`src/rtl/clk_div_pkg.sv`:
```
// Shared constants and types for the programmable clock divider.
package clk_div_pkg;

    localparam int unsigned DIV_W_DEFAULT         = 26;
    localparam int unsigned DEFAULT_HALF_50M_1HZ  = 25000000;
    localparam int unsigned DEFAULT_HALF_50M_1MHZ = 25;

    typedef logic [DIV_W_DEFAULT-1:0] half_t;

endpackage

```
`src/rtl/clk_div_chan.sv`:
```
// One divider channel: half-period counter, shadowed divisor, toggle and tick.
module clk_div_chan
    import clk_div_pkg::*;
#(
    parameter int unsigned DIV_W        = DIV_W_DEFAULT,
    parameter int unsigned DEFAULT_HALF = DEFAULT_HALF_50M_1HZ
) (
    input  logic             clk,
    input  logic             rst,
    input  logic             en,
    input  logic             div_wr,
    input  logic [DIV_W-1:0] div_val,
    output logic             out_clk,
    output logic             tick,
    output logic             pending
);

    localparam logic [DIV_W-1:0] RESET_HALF = DIV_W'(DEFAULT_HALF);

    logic [DIV_W-1:0] cnt_q, cnt_d;
    logic [DIV_W-1:0] active_q, active_d;
    logic [DIV_W-1:0] shadow_q, shadow_d;
    logic             pending_q, pending_d;
    logic             out_q, out_d;
    logic             tick_q, tick_d;

    logic wr_ok;
    logic terminal;

    assign wr_ok    = div_wr && (div_val != '0);
    assign terminal = (cnt_q == active_q - DIV_W'(1));

    always_comb begin
        // NOTE: every next-state signal gets a default first, so no path infers a latch.
        cnt_d     = cnt_q;
        active_d  = active_q;
        shadow_d  = shadow_q;
        pending_d = pending_q;
        out_d     = out_q;
        tick_d    = 1'b0;

        if (!en) begin
            cnt_d     = '0;
            out_d     = 1'b0;
            pending_d = 1'b0;
            if (wr_ok) begin
                active_d = div_val;
                shadow_d = div_val;
            end else if (pending_q) begin
                active_d = shadow_q;
            end
        end else if (terminal) begin
            // Period boundary: the only point a new divisor may take effect.
            cnt_d     = '0;
            out_d     = ~out_q;
            tick_d    = ~out_q;
            pending_d = 1'b0;
            if (wr_ok) begin
                active_d = div_val;
                shadow_d = div_val;
            end else if (pending_q) begin
                active_d = shadow_q;
            end
        end else begin
            cnt_d = cnt_q + DIV_W'(1);
            if (wr_ok) begin
                shadow_d  = div_val;
                pending_d = 1'b1;
            end
        end
    end

    // NOTE: state registers use non-blocking assignments so all flops update together.
    always_ff @(posedge clk or negedge rst) begin
        if (!rst) begin
            cnt_q     <= '0;
            active_q  <= RESET_HALF;
            shadow_q  <= RESET_HALF;
            pending_q <= 1'b0;
            out_q     <= 1'b0;
            tick_q    <= 1'b0;
        end else begin
            cnt_q     <= cnt_d;
            active_q  <= active_d;
            shadow_q  <= shadow_d;
            pending_q <= pending_d;
            out_q     <= out_d;
            tick_q    <= tick_d;
        end
    end

    assign out_clk = out_q;
    assign tick    = tick_q;
    assign pending = pending_q;

endmodule

```
`src/rtl/clk_div_prog.sv`:
```
// Multi-channel runtime-programmable clock divider and tick generator.
module clk_div_prog
    import clk_div_pkg::*;
#(
    parameter int unsigned NUM_CH       = 2,
    parameter int unsigned DIV_W        = DIV_W_DEFAULT,
    parameter int unsigned DEFAULT_HALF = DEFAULT_HALF_50M_1HZ
) (
    input  logic              clk,
    input  logic              rst,
    input  logic [NUM_CH-1:0] en,
    input  logic [NUM_CH-1:0] div_wr,
    input  logic [DIV_W-1:0]  div_val,
    output logic [NUM_CH-1:0] out_clk,
    output logic [NUM_CH-1:0] tick,
    output logic [NUM_CH-1:0] pending
);

    for (genvar i = 0; i < NUM_CH; i++) begin : g_ch
        clk_div_chan #(
            .DIV_W        (DIV_W),
            .DEFAULT_HALF (DEFAULT_HALF)
        ) u_chan (
            .clk     (clk),
            .rst     (rst),
            .en      (en[i]),
            .div_wr  (div_wr[i]),
            .div_val (div_val),
            .out_clk (out_clk[i]),
            .tick    (tick[i]),
            .pending (pending[i])
        );
    end

endmodule

```
`config.mk`:
```
export PLATFORM = ihp-sg13g2
export DESIGN_NAME = clk_div_prog
export DESIGN_NICKNAME = d
export VERILOG_FILES = /design/src/rtl/clk_div_pkg.sv /design/src/rtl/clk_div_chan.sv /design/src/rtl/clk_div_prog.sv
export SDC_FILE = /design/constraint.sdc
export NUM_CORES = 1
export LEC_CHECK = 0
export ABC_AREA = 1
export BUFFER_PORTS_ARGS = -buffer_cell sg13g2_buf_2
export CAP_MARGIN = 20
export CORE_ASPECT_RATIO = 0.6
export CORE_MARGIN = 18
export CORE_UTILIZATION = 50
export DETAILED_ROUTE_END_ITERATION = 10
export PLACE_DENSITY = 0.72
export RECOVER_POWER = 100
export SETUP_SLACK_MARGIN = 0.2
export SLEW_MARGIN = 20
export SYNTH_ARGS = -nofsm -noshare
export SYNTH_HDL_FRONTEND = slang
export SYNTH_HIERARCHICAL = 1
export SYNTH_SLANG_ARGS = --single-unit
```
`constraint.sdc`:
```
create_clock -name clk -period 2.58 [get_ports clk]
set_input_delay 0.387 -clock clk [delete_from_list [all_inputs] [get_ports clk]]
set_output_delay 0.387 -clock clk [all_outputs]
set_load 0.01 [all_outputs]
```
Word-level counts from Yosys, hierarchy flattened:

Index checks and enable logic that the tools add are counted.

* bits in registers: 162
* input bits: 32
* output and inout port bits: 6
* logic and storage cells: 53

* add/sub/neg operators: 4
* eq/ne operators: 6
* mux-type cells: 26
* bitwise logic cells: 2
* reductions and logical operators: 3

Operator list (count)
* $mux W26: 12
* $add A26 B1 Y26 const B: 2
* $eq A26 B26 Y1: 2
* $sub A26 B1 Y26 const B: 2
* $reduce_bool A26 Y1: 1
* $mux W1: 14
* $ne A3 B1 Y1 const B: 2
* $ne A2 B1 Y1 const B: 2
* $logic_and A1 B1 Y1: 2
* $not A1 Y1: 2

Depth between registers and ports, before layout:

Gate-level depths: netlist of run 1.

* word-level depth: 5
* gate-level depth with buffers: 29
* depth with buffers taken out: 28

Hierarchy:

The synthesis of run 1 kept the hierarchy.

Modules (own cells, without submodules)
* clk_div_chan: instances 2, cells an instance 508, area each 7963.4 um^2, sequential area each 3968.1 um^2

Least setup slack after synthesis of run 1:

OpenSTA, ideal clock, no wires.

* path kind: register to register
* from: reg g_ch[0].u_chan.active_q[1]
* to: reg g_ch[0].u_chan.active_q[10]
* setup time: 0.118 ns
* arrival time: 2.355 ns
* data required time: 2.462 ns
* slack: 0.107 ns
* stages on the path, launching flop included: 25
* buffers on the path: 5
* period minus slack after synthesis: 2.473 ns
* cell sequence: dfrbpq_1 > nor2_2 > nand4_1 > nor3_2 > nand4_1 > buf_4 > nor3_2 > nand4_1 > nor3_2 > nand3_1 > buf_2 > nor2_2 > nand2_1 > nand2_1 > nand2_1 > xor2_1 > nor3_2 > nand4_1 > nand2_2 > buf_8 > nand2_2 > buf_8 > buf_16 > nand2_2 > nand2_2

* longest elaborated chain between the ends: 3

Ends and longest elaborated chain
* start, declared: line clk_div_chan.sv:21 `logic [DIV_W-1:0] active_q, active_d;`
* start signal, assigned: line clk_div_chan.sv:84 `active_q <= active_d;`
* $sub A26 B1 Y26: line clk_div_chan.sv:31 `assign terminal = (cnt_q == active_q - DIV_W'(1));`
* $eq A26 B26 Y1: line clk_div_chan.sv:31
* $ne A2 B1 Y1 (no line)

No other way between the ends.
A chain may end at the register's enable or synchronous reset.

Worst setup path after layout of run 1:

* from: reg g_ch[0].u_chan.active_q[1]
* to: reg g_ch[0].u_chan.out_q

* longest elaborated chain between the ends: 3

Ends and longest elaborated chain
* $sub A26 B1 Y26: line clk_div_chan.sv:31
* $eq A26 B26 Y1: line clk_div_chan.sv:31
* $ne A2 B1 Y1 (no line)
* end signal, assigned: line clk_div_chan.sv:87 `out_q <= out_d;`
* end, declared: line clk_div_chan.sv:24 `logic out_q, out_d;`

No other way between the ends.

==> impl_metrics.toml, run 1 <==
[grt]
antenna_found_initial = 0
grt_start_max_net_pins = 17
grt_first_pass_wirelength_um = 46300
track_usage_pct = 8.05
grt_pass1_vias = 7683
overflow = 0

[worst_setup_path]
crit_path_end_kind = "flip-flop"
worstReg2RegStart = "g_ch[0].u_chan/active_q[1]"
required_ns = 2.83
crit_type = "reg2reg"
r2r_cells = 27
r2r_slack_ns = -0.23
start_kind = "flip-flop"
arrival_ns = 3.06
path_max_fanout = 3
reg2reg_to = "g_ch[0].u_chan/out_clk"

[detailed_routing]
firstDrtPassIters = 4
drt_wl_total_um = 27900
wire_per_inst_um = 21.9
vias_per_cell = 5.65
drc_errors = 0
route.metal4.wl_um = 363
top_layer = "Metal4"
drt_iter0_markers = 341
wirelength_metal2_um = 14700
wl_metal3_um = 12900
ant_nets = 0
dr_total_vias = 7187

[floorplanning]
core_mm2 = 0.0313
die_w_um = 266
die_area_mm2 = 0.0464
nWellTaps = 0
ioPinCount = 38
die_h_um = 174
row_count = 36
start_util_pct = 50.9

[min_path]
holdCritStartpoint = "en[0]"
holdPathEnd = "g_ch[0].u_chan/tick"
hold_path_depth = 3
min_path_type = "in2reg"

[logic_synthesis]
synth_cells = 1016
synth_xor_area_share_pct = 3.65
synthesis.nets = 1048
synth_cell_types = 24
synth-simple-area-share_pct = 33.7
yosys-mux-area-fraction_pct = 3.19
ys_ff_latch = 162
netlist_area_mm2 = 0.0159
postSynthAreaPerCell_um2 = 15.7
synth_comb_area_leader = "simple AND/OR/NAND/NOR gates"
yosysWarningCount = 5
synth_compound_area_share_pct = 2.07
ys_seq_area_share_pct = 49.8

[sta]
fin_ws_ns = -0.230
worst_slew_pin_slew_ns = 0.304
finalHoldViolCount = 0
post-route-min-period_ns = 2.81
slew_headroom_pct = 87.9
finalSetupViolCount = 104
setup-tns-final_ns = -12.56
skew_ns = 0.00744
holdWs_ns = 0.202
max_freq_mhz = 356
drv_fanout = 1
finalMaxSlewViolations = 0
rsz0062_at_grt = "yes"
fin_crit_sh_pct = 109

[layout]
multi_input_area_mm2 = 0.00732
final_area_mm2 = 0.0201
antenna_cells = 0
final-seq-area_mm2 = 0.00795
post-route-util_pct = 64.4
drive_gt1_share_pct = 28.1
final_nets = 1300
area_growth_pct = 26.4
fill_cells = 1516

[pwr]
clkPwrFrac_pct = 37.9
switching_share_pct = 18.8
p_leak_uw = 0.854
switchingPower_uw = 1350
power_per_cell_area_mw_per_mm2 = 356
p_seq_share_pct = 52.0
ir_drop_v = 0.00595
p_int_uw = 5830
combinationalPowerShare_pct = 10.2

[run_status]
outcome = "finished, violations left"
violations = "fanout limit, setup timing"

[placement]
pre_cts_slack_ns = -0.120
port_buffers = 37
placed_cell_area_mm2 = 0.0169
gp_congestion = 0.496
dp_hpwl_um = 19700

[cts]
cts_made_buffers = 49
tritoncts = "built"
clock_sinks = 162
ctsLongestPathBuffers = 3
clk_pin_slew_worst_paths_ns = 0.03
htreeDepth = 5
root_buffer = "buf_8"
clk_latency_ns = 0.37

[flow_run]
maxCapViolCount = 0
## state kept, by name, summed over array words and instances, names as in the netlist
name,flops
g_ch.u_chan/active_q,52
g_ch.u_chan/cnt_q,52
g_ch.u_chan/out_clk,2
g_ch.u_chan/pending,2
g_ch.u_chan/shadow_q,52
g_ch.u_chan/tick,2
## worst max path at each step
stage                          startpoint                           to  cells past startpoint  slack (ns)
2_1_floorplan  g_ch[0].u_chan/active_q[1]  g_ch[0].u_chan/active_q[10]                     25        0.12
3_3_place_gp   g_ch[1].u_chan/active_q[1]  g_ch[1].u_chan/active_q[16]                     25       0.002
3_5_place_dp   g_ch[1].u_chan/active_q[1]   g_ch[1].u_chan/active_q[0]                     25       -0.12
4_1_cts        g_ch[1].u_chan/active_q[0]  g_ch[1].u_chan/active_q[13]                     28       -0.11
5_1_grt        g_ch[0].u_chan/active_q[1]       g_ch[0].u_chan/out_clk                     27       -0.49
6_report       g_ch[0].u_chan/active_q[1]       g_ch[0].u_chan/out_clk                     27       -0.23
## area by class of cell
| cell class | instances | share of cell area, % |
|---|---|---|
| clock buffer | 52 | 7.58 |
| clock inverter | 2 | 0.0541 |
| inverter | 104 | 2.82 |
| multi-input combinational | 714 | 36.3 |
| sequential | 162 | 39.5 |
| timing repair buffer | 237 | 13.8 |
## timing repair
action                     in CTS  in global routing
setup buffers                  39                 12
pin swaps                      31                 24
resized for setup             114                 47
hold buffers                    0                  0
setup endpoints to repair     110                110
## routing by layer
metal,track usage [%],vias to the layer above
Metal5,0,-
Metal3,13.5,82
Metal2,19.3,3192
Metal4,0.0936,0
Metal1,-,3913
## Yosys cell counts
| cell type | number | area share (%) |
|---|---|---|
| mux2_1 | 28 | 3.2 |
| nand4_1 | 18 | 1.2 |
| nand2_2 | 104 | 7.1 |
| dfrbpq_1 | 162 | 50 |
| nor2b_1 | 8 | 0.46 |
| buf_8 | 12 | 1.8 |
| nor2_2 | 10 | 0.68 |
| nor4_1 | 12 | 0.82 |
| buf_4 | 4 | 0.36 |
| xor2_1 | 4 | 0.36 |
| nor2_1 | 82 | 3.7 |
| nor3_2 | 10 | 1.0 |
| nand2b_1 | 8 | 0.46 |
| o21ai_1 | 34 | 1.9 |
| inv_1 | 104 | 3.6 |
| buf_1 | 12 | 0.55 |
| nand2_1 | 198 | 9.0 |
| nand3_1 | 104 | 5.9 |
| a22oi_1 | 2 | 0.14 |
| buf_2 | 4 | 0.23 |
| xnor2_1 | 36 | 3.3 |
| buf_16 | 4 | 1.1 |
| nor3_1 | 54 | 3.1 |
| or2_1 | 2 | 0.11 |
## cell families (layout without fill, tap and decap cells)
family | count (synthesis) | in the layout
buffers and inverters | 140 | 395
flip-flops | 162 | 162
XOR/XNOR | 40 | 40
AO/OA/AOI/OAI | 36 | 36
AND/OR/NAND/NOR | 610 | 610
multiplexers | 28 | 28
## worst max-delay path, cell delays in order (launching register included)
cell	delay, ns
dfrbpq_2	0.18
nor2_2	0.07
nand4_1	0.17
nor3_2	0.13
nand4_1	0.13
buf_2	0.11
nor3_2	0.10
nand4_1	0.16
nor3_2	0.12
nand3_1	0.12
buf_2	0.10
nor2_2	0.07
buf_1	0.09
nand2_2	0.06
nand2_1	0.04
nand2_1	0.05
nand2_1	0.04
nand3_1	0.11
nor3_2	0.11
nand4_1	0.18
buf_1	0.13
buf_1	0.07
buf_1	0.06
buf_1	0.07
buf_1	0.07
buf_1	0.06
nand3_1	0.04
o21ai_1	0.05
## stage by stage
step                instances  power, uW
floorplan                1016       4170
global placement         1166       4330
detailed placement       1166       4350
CTS                      1259       7150
global route             1271       7400
finish                   1271       7170
## power groups by stage
stage	Combinational, uW	Sequential (uW)	Clock [uW]
after floorplan	436	3730	0
after global placement	584	3750	0
after detailed placement	602	3750	0
after CTS	696	3730	2720
after global routing	811	3740	2850
final	730	3730	2720
## layout by cell type (no fill, tap or decap)
master / count
mux2_1: 28
nand2_1: 167
inv_1: 105
buf_16: 34
nand2_2: 135
o21ai_1: 34
nor3_1: 4
nor3_2: 60
dfrbpq_1: 157
nand4_1: 18
nand2b_1: 8
nor2b_1: 8
buf_2: 44
nor2_2: 27
xnor2_1: 36
buf_1: 160
nor4_1: 12
nor2_1: 65
buf_8: 50
nand3_1: 104
buf_4: 1
dfrbpq_2: 5
or2_1: 2
inv_2: 1
xor2_1: 4
a22oi_1: 2
(Power assumes the default switching activity.)
==> run 2, diff against run 1 <==
--- a/config.mk
+++ b/config.mk
@@ -10,9 +10,9 @@
 export CAP_MARGIN = 20
 export CORE_ASPECT_RATIO = 0.6
 export CORE_MARGIN = 18
-export CORE_UTILIZATION = 50
+export CORE_UTILIZATION = 55
 export DETAILED_ROUTE_END_ITERATION = 10
-export PLACE_DENSITY = 0.72
+export PLACE_DENSITY = 0.78
 export RECOVER_POWER = 100
 export SETUP_SLACK_MARGIN = 0.2
 export SLEW_MARGIN = 20
==> run 2 against run 1 <==
  * The flow still finishes with violations (fanout limit, setup timing)
  * First-iteration DRC count increased by 6.5%
  * Critical path depth decreased by 6
  * Sequential share of layout area increased by 0.13 points
  * Core utilization increased by 6.8 points
  * Critical endpoint is now g_ch[0].u_chan/active_q[1]
==> impl_metrics.toml, run 2 (synthesized netlist as in run 1, its figures left out) <==
[detailed_routing]
drc_errors = 0
dr_total_vias = 7358
firstDrtPassIters = 4
drt_iter0_markers = 363
ant_nets = 0
wire_per_inst_um = 23.1
vias_per_cell = 5.83
drt_wl_total_um = 29200

[sta]
rsz0062_at_grt = "yes"
drv_fanout = 1
max_freq_mhz = 353
finalSetupViolCount = 108
worst_slew_pin_slew_ns = 0.293
finalHoldViolCount = 0
skew_ns = 0.00670
fin_crit_sh_pct = 110
fin_ws_ns = -0.251
post-route-min-period_ns = 2.83
finalMaxSlewViolations = 0
holdWs_ns = 0.204
slew_headroom_pct = 88.3

[floorplanning]
ioPinCount = 38
start_util_pct = 56.5
core_mm2 = 0.0282
row_count = 34
die_area_mm2 = 0.0429
die_w_um = 256
die_h_um = 168
nWellTaps = 0

[worst_setup_path]
crit_path_end_kind = "flip-flop"
cp.buffers_inverters = 4
arrival_ns = 3.07
cp_top_family = "simple AND/OR/NAND/NOR gates"
start_kind = "flip-flop"
reg2reg_to = "g_ch[0].u_chan/active_q[1]"
cp_common_cell = "nand4_1"
r2r_cells = 21
max_stage_delay_ns = 0.22
path_cells = "nor2_2, nand4_1, buf_2, nor3_2, nand4_1, nor3_2, nand4_1, buf_2, nor3_2, nand4_1, nor3_2, nand3_1, nand2_1, xnor2_1, nand4_1, nand2_2, nand2_2, buf_8, buf_16, nand2_2, nand2_2"
critPathSlowestCell = "nand4_1"
path_max_fanout = 8
r2r_slack_ns = -0.25
worstReg2RegStart = "g_ch[0].u_chan/active_q[0]"
required_ns = 2.82
crit_type = "reg2reg"

[pwr]
p_leak_uw = 0.669
ir_drop_v = 0.00891
power_per_cell_area_mw_per_mm2 = 358

[run_status]
violations = "fanout limit, setup timing"
outcome = "finished, violations left"

[layout]
final_area_mm2 = 0.0201
antenna_cells = 0
final_nets = 1291
area_growth_pct = 26.0
final_cell_mix = "nand2_1, dfrbpq_1, buf_1"
top_regs = "g_ch.u_chan/active_q (52), g_ch.u_chan/cnt_q (52), g_ch.u_chan/shadow_q (52)"
drive_gt1_share_pct = 29.5

[grt]
grt_first_pass_wirelength_um = 46900
overflow = 0
antenna_found_initial = 0
track_usage_pct = 8.96
grt_start_max_net_pins = 17
grt_pass1_vias = 7556

[min_path]
holdPathEnd = "g_ch[0].u_chan/tick"
holdCritStartpoint = "en[0]"
hold_path_depth = 3
min_path_type = "in2reg"

[placement]
dp_hpwl_um = 19500
port_buffers = 37
gp_congestion = 0.478
placed_cell_area_mm2 = 0.0168

[cts]
ctsHoldBuffers = 0
ctsLongestPathBuffers = 3
clk_latency_ns = 0.37
cts_made_buffers = 49
htreeDepth = 5
clk_pin_slew_worst_paths_ns = 0.03
tritoncts = "built"
root_buffer = "buf_8"
clock_sinks = 162

[flow_run]
maxCapViolCount = 0
-- run 2: cell count changes in the layout (fill, tap and decap cells not counted), moves of 3 or more --
cell | before | now
buf_8 | 50 | 59
nor2b_2 | 0 | 3
buf_16 | 34 | 29
nor2b_1 | 8 | 5
nand2_1 | 167 | 157
nand2_2 | 135 | 145
buf_1 | 160 | 147
-- run 2: worst min-delay path, delay by kind of cell --
kind / cells / cell delay (ns)
buffers and inverters: 2 / 0.11
and+or+nand+nor: 1 / 0.03
-- run 2: layout make-up --
class | instances | area [um^2]
repair buffers | 228 | 2670
multi-input cells | 714 | 7350
clock inverters | 2 | 10.9
inverters | 104 | 568
flip-flops and latches | 162 | 7950
fillers | 1274 | 8120
clock buffers | 52 | 1530
-- run 2: repair_timing --
item / 4_1_cts / 5_1_grt
cloned: 0 / 0
setup buffers: 30 / 19
gates resized for setup: 101 / 80
setup endpoints to repair: 110 / 110
pin swaps: 26 / 32
-- run 2: per-stage QoR --
step / instances / TNS [ns] / utilization (%) / worst slack (ns) / power, uW
finish: 1262 / -19.72 / 71.2 / -0.251 / 7180
global route: 1262 / -46.13 / 71.2 / -0.495 / 7420
CTS: 1243 / -18.67 / 68.8 / -0.247 / 7130
detailed placement: 1159 / -14.69 / 59.8 / -0.233 / 4350
global placement: 1159 / -3.61 / 59.8 / -0.0992 / 4320
floorplan: 1016 / 0 / - / 0.116 / 4170
-- run 2: how the worst max path moves through the flow --
stage | startpoint | end | slack, ns | depth (start not counted)
floorplan | g_ch[0].u_chan/active_q[1] | g_ch[0].u_chan/active_q[10] | 0.12 | 25
global placement | g_ch[1].u_chan/active_q[1] | g_ch[1].u_chan/cnt_q[5] | -0.1 | 19
detailed placement | g_ch[1].u_chan/active_q[1] | g_ch[1].u_chan/active_q[4] | -0.23 | 21
CTS | g_ch[1].u_chan/active_q[1] | g_ch[1].u_chan/active_q[7] | -0.25 | 23
global route | g_ch[1].u_chan/active_q[0] | g_ch[1].u_chan/active_q[7] | -0.49 | 24
finish | g_ch[0].u_chan/active_q[0] | g_ch[0].u_chan/active_q[1] | -0.25 | 21
-- run 2: report_power, final --
part           switching (uW)  internal, uW
Sequential               99.1          3630
Combinational             402           345
Clock                     851          1850
Total                    1350          5830
-- run 2: metal layers --
layer,up-vias,wire length [um],global-route usage (%)
Metal1,3902,-,-
Metal2,3327,15900,22.1
Metal3,129,12500,14.4
Metal4,0,743,0.142
Metal5,-,0,0
==> run 3, diff against run 2 <==
--- a/config.mk
+++ b/config.mk
@@ -5,7 +5,6 @@
 export SDC_FILE = /design/constraint.sdc
 export NUM_CORES = 1
 export LEC_CHECK = 0
-export ABC_AREA = 1
 export BUFFER_PORTS_ARGS = -buffer_cell sg13g2_buf_2
 export CAP_MARGIN = 20
 export CORE_ASPECT_RATIO = 0.6
==> run 3 against run 2 <==
  * The run ends with fanout limit unresolved
  * Sequential share of layout area up 5.1 points
  * Global-route usage is 0.38 points higher
  * First-iteration DRC count is 40% higher
  * Critical path depth is 9 lower
  * Sequential cell count did not move
  * Clock power hardly changed
  * Count of clock-buffer cells in the layout shrank 3
  * Area after synthesis increased by 0.75%
  * Final area down 11%
  * Synthesized cell count fell by 14%
  * Critical endpoint is now g_ch[0].u_chan/active_q[15]
  * Largest power group unchanged
==> impl_metrics.toml, run 3 <==
[logic_synthesis]
synth_commonest_cells = "dfrbpq_1, nor2_1, mux2_1"
synth_top_cell_area_share_pct = 49.5
yosysWarningCount = 5
synth-main-ff-cell = "dfrbpq_1"
netlist_area_mm2 = 0.0160
post-synth-top-count-cell = "dfrbpq_1"
synthesis.nets = 910
ys_ff_latch = 162
synth_cells = 878
postSynthAreaPerCell_um2 = 18.3
synth_area_leaders = "dfrbpq_1, mux2_1, xnor2_1"
synth_cell_types = 31
ys_seq_area_share_pct = 49.5
yosysTopAreaCell = "dfrbpq_1"

[detailed_routing]
firstDrtPassIters = 5
drt_iter0_markers = 507
drt_wl_total_um = 30300
wire_per_inst_um = 30.4
drc_errors = 0
wl_metal3_um = 16300
wirelength_metal2_um = 13100
route.metal4.wl_um = 890
ant_nets = 0
vias_per_cell = 6.70
dr_total_vias = 6694

[worst_setup_path]
r2r_slack_ns = 0.20
max_stage_delay_ns = 0.28
arrival_ns = 2.62
worstReg2RegStart = "g_ch[0].u_chan/active_q[6]"
start_kind = "flip-flop"
reg2reg_to = "g_ch[0].u_chan/active_q[15]"
path_cells = "nor2b_1, nand4_1, buf_1, nor4_1, nor4_1, nor4_1, buf_2, nand2b_1, o21ai_1, buf_4, buf_4, mux2_1"
cp_common_cell = "nor4_1"
r2r_cells = 12
path_max_fanout = 8
crit_path_end = "g_ch[0].u_chan/active_q[15]"
crit_path_end_kind = "flip-flop"
required_ns = 2.82
setup.worst_path.start = "g_ch[0].u_chan/active_q[6]"
critPathSlowestCell = "nor4_1"
crit_type = "reg2reg"

[pwr]
power_per_cell_area_mw_per_mm2 = 403
p_total_uw = 7150
clkPwrFrac_pct = 37.6
combinationalPowerShare_pct = 9.2
p_seq_share_pct = 53.3
switching_share_pct = 18.9
p_int_uw = 5800
switchingPower_uw = 1350
ir_drop_v = 0.00636
p_leak_uw = 0.778

[grt]
overflow = 0
track_usage_pct = 9.34
grt_start_max_net_pins = 17
grt_first_pass_wirelength_um = 47300
grt_pass1_vias = 6936
antenna_found_initial = 0

[cts]
htreeDepth = 5
clock_sinks = 162
tritoncts = "built"
clk_pin_slew_worst_paths_ns = 0.03
root_buffer = "buf_8"
cts_made_buffers = 49
ctsLongestPathBuffers = 3
clk_latency_ns = 0.37

[layout]
post-route-util_pct = 62.9
top_regs = "g_ch.u_chan/active_q (52), g_ch.u_chan/cnt_q (52), g_ch.u_chan/shadow_q (52)"
area_growth_pct = 10.7
fill_cells = 1359
antenna_cells = 0
final_common_cell = "dfrbpq_1"
drive_gt1_share_pct = 10.7
final_nets = 1031
final_cell_mix = "dfrbpq_1, nor2_1, buf_1"

[sta]
setup-tns-final_ns = 0
rsz0062_at_grt = "no"
slew_headroom_pct = 80.8
max_freq_mhz = 420
finalSetupViolCount = 0
finalMaxSlewViolations = 0
finalHoldViolCount = 0
fin_crit_sh_pct = 92.4
skew_ns = 0.00533
post-route-min-period_ns = 2.38
worst_slew_pin_slew_ns = 0.482
drv_fanout = 1

[min_path]
min_path_type = "in2reg"

[floorplanning]
nWellTaps = 0
row_count = 34
die_h_um = 168
die_area_mm2 = 0.0432
start_util_pct = 56.8
core_mm2 = 0.0283
ioPinCount = 38
die_w_um = 257

[flow_run]
maxCapViolCount = 0

[placement]
port_buffers = 37
dp_hpwl_um = 22700
gp_congestion = 0.531

[run_status]
outcome = "finished, violations left"
violations = "fanout limit"
## run 3: changes by cell type after synthesis, sizes merged, moves of 32 or more
| cell | delta |
|---|---|
| nand2 | -246 |
| nand3 | -74 |
| inv | -70 |
| mux2 | +46 |
| and2 | +42 |
| nor3 | -32 |
## run 3: cell type report
| type | count | area (um^2) | share of cell area, % |
|---|---|---|---|
| Clock inverter | 2 | 10.9 | 0.0613 |
| Multi-Input combinational cell | 630 | 7140 | 40.2 |
| Clock buffer | 49 | 1500 | 8.47 |
| Sequential cell | 162 | 7940 | 44.7 |
| Inverter | 34 | 185 | 1.04 |
| Timing Repair Buffer | 122 | 996 | 5.61 |
## run 3: logic make-up after synthesis
kind of cell | synth area share (%)
AND/OR/NAND/NOR | 22.4
flip-flops | 49.5
XOR/XNOR | 8.68
buffers and inverters | 6.06
AO/OA/AOI/OAI | 5.06
multiplexers | 8.37
## run 3: routing by layer
layer   global-route usage [%]  vias to the layer above  share of wire [%]
Metal5                       0                        -               0.33
Metal4                       0                       20                2.9
Metal3                    18.3                      201                 54
Metal2                    19.1                     3082                 43
Metal1                       -                     3391                  -
## run 3: how the worst min path moves through the flow
stage / start / end / slack [ns] / cells after the start
global route: div_val[6] / g_ch[1].u_chan/shadow_q[6] / 0.22 / 2
global placement: g_ch[1].u_chan/shadow_q[14] / g_ch[1].u_chan/shadow_q[14] / 0.29 / 2
detailed placement: g_ch[1].u_chan/shadow_q[11] / g_ch[1].u_chan/shadow_q[11] / 0.29 / 2
finish: en[1] / g_ch[1].u_chan/tick / 0.23 / 3
floorplan: g_ch[0].u_chan/shadow_q[11] / g_ch[0].u_chan/shadow_q[11] / 0.27 / 2
CTS: div_val[24] / g_ch[0].u_chan/shadow_q[24] / 0.21 / 2
## run 3: worst max-delay path: cells and delay by family (launching register included)
family | cells | cell delay (ns)
compound gates | 1 | 0.10
mux | 1 | 0.18
flops | 1 | 0.25
simple gates | 6 | 1.07
buf+inv | 4 | 0.64
## run 3: what timing repair did
action	4_1_cts	5_1_grt
hold buffers	0	0
pin swaps	1	9
cloned	0	0
endpoints found under the setup margin	1	64
gates resized for setup	0	8
setup buffers	2	10
## run 3: power by group through the flow
stage          Clock, uW  Combinational, uW  Sequential (uW)
4_1_cts             2690                638             3810
5_1_grt             2810                709             3830
6_report            2690                655             3810
3_3_place_gp           0                613             3820
3_5_place_dp           0                628             3830
2_1_floorplan          0                514             3760
## run 3: stage by stage
| step | hold WS, ns | cell area, um^2 | worst slack [ns] | cells |
|---|---|---|---|---|
| 2_1_floorplan | 0.270 | 16000 | 0.752 | 878 |
| 4_1_cts | 0.213 | 17700 | 0.267 | 989 |
| 3_3_place_gp | 0.289 | 16200 | 0.232 | 936 |
| 3_5_place_dp | 0.292 | 16200 | 0.220 | 936 |
| 6_report | 0.230 | 17800 | 0.197 | 999 |
| 5_1_grt | 0.220 | 17800 | 0.0877 | 999 |
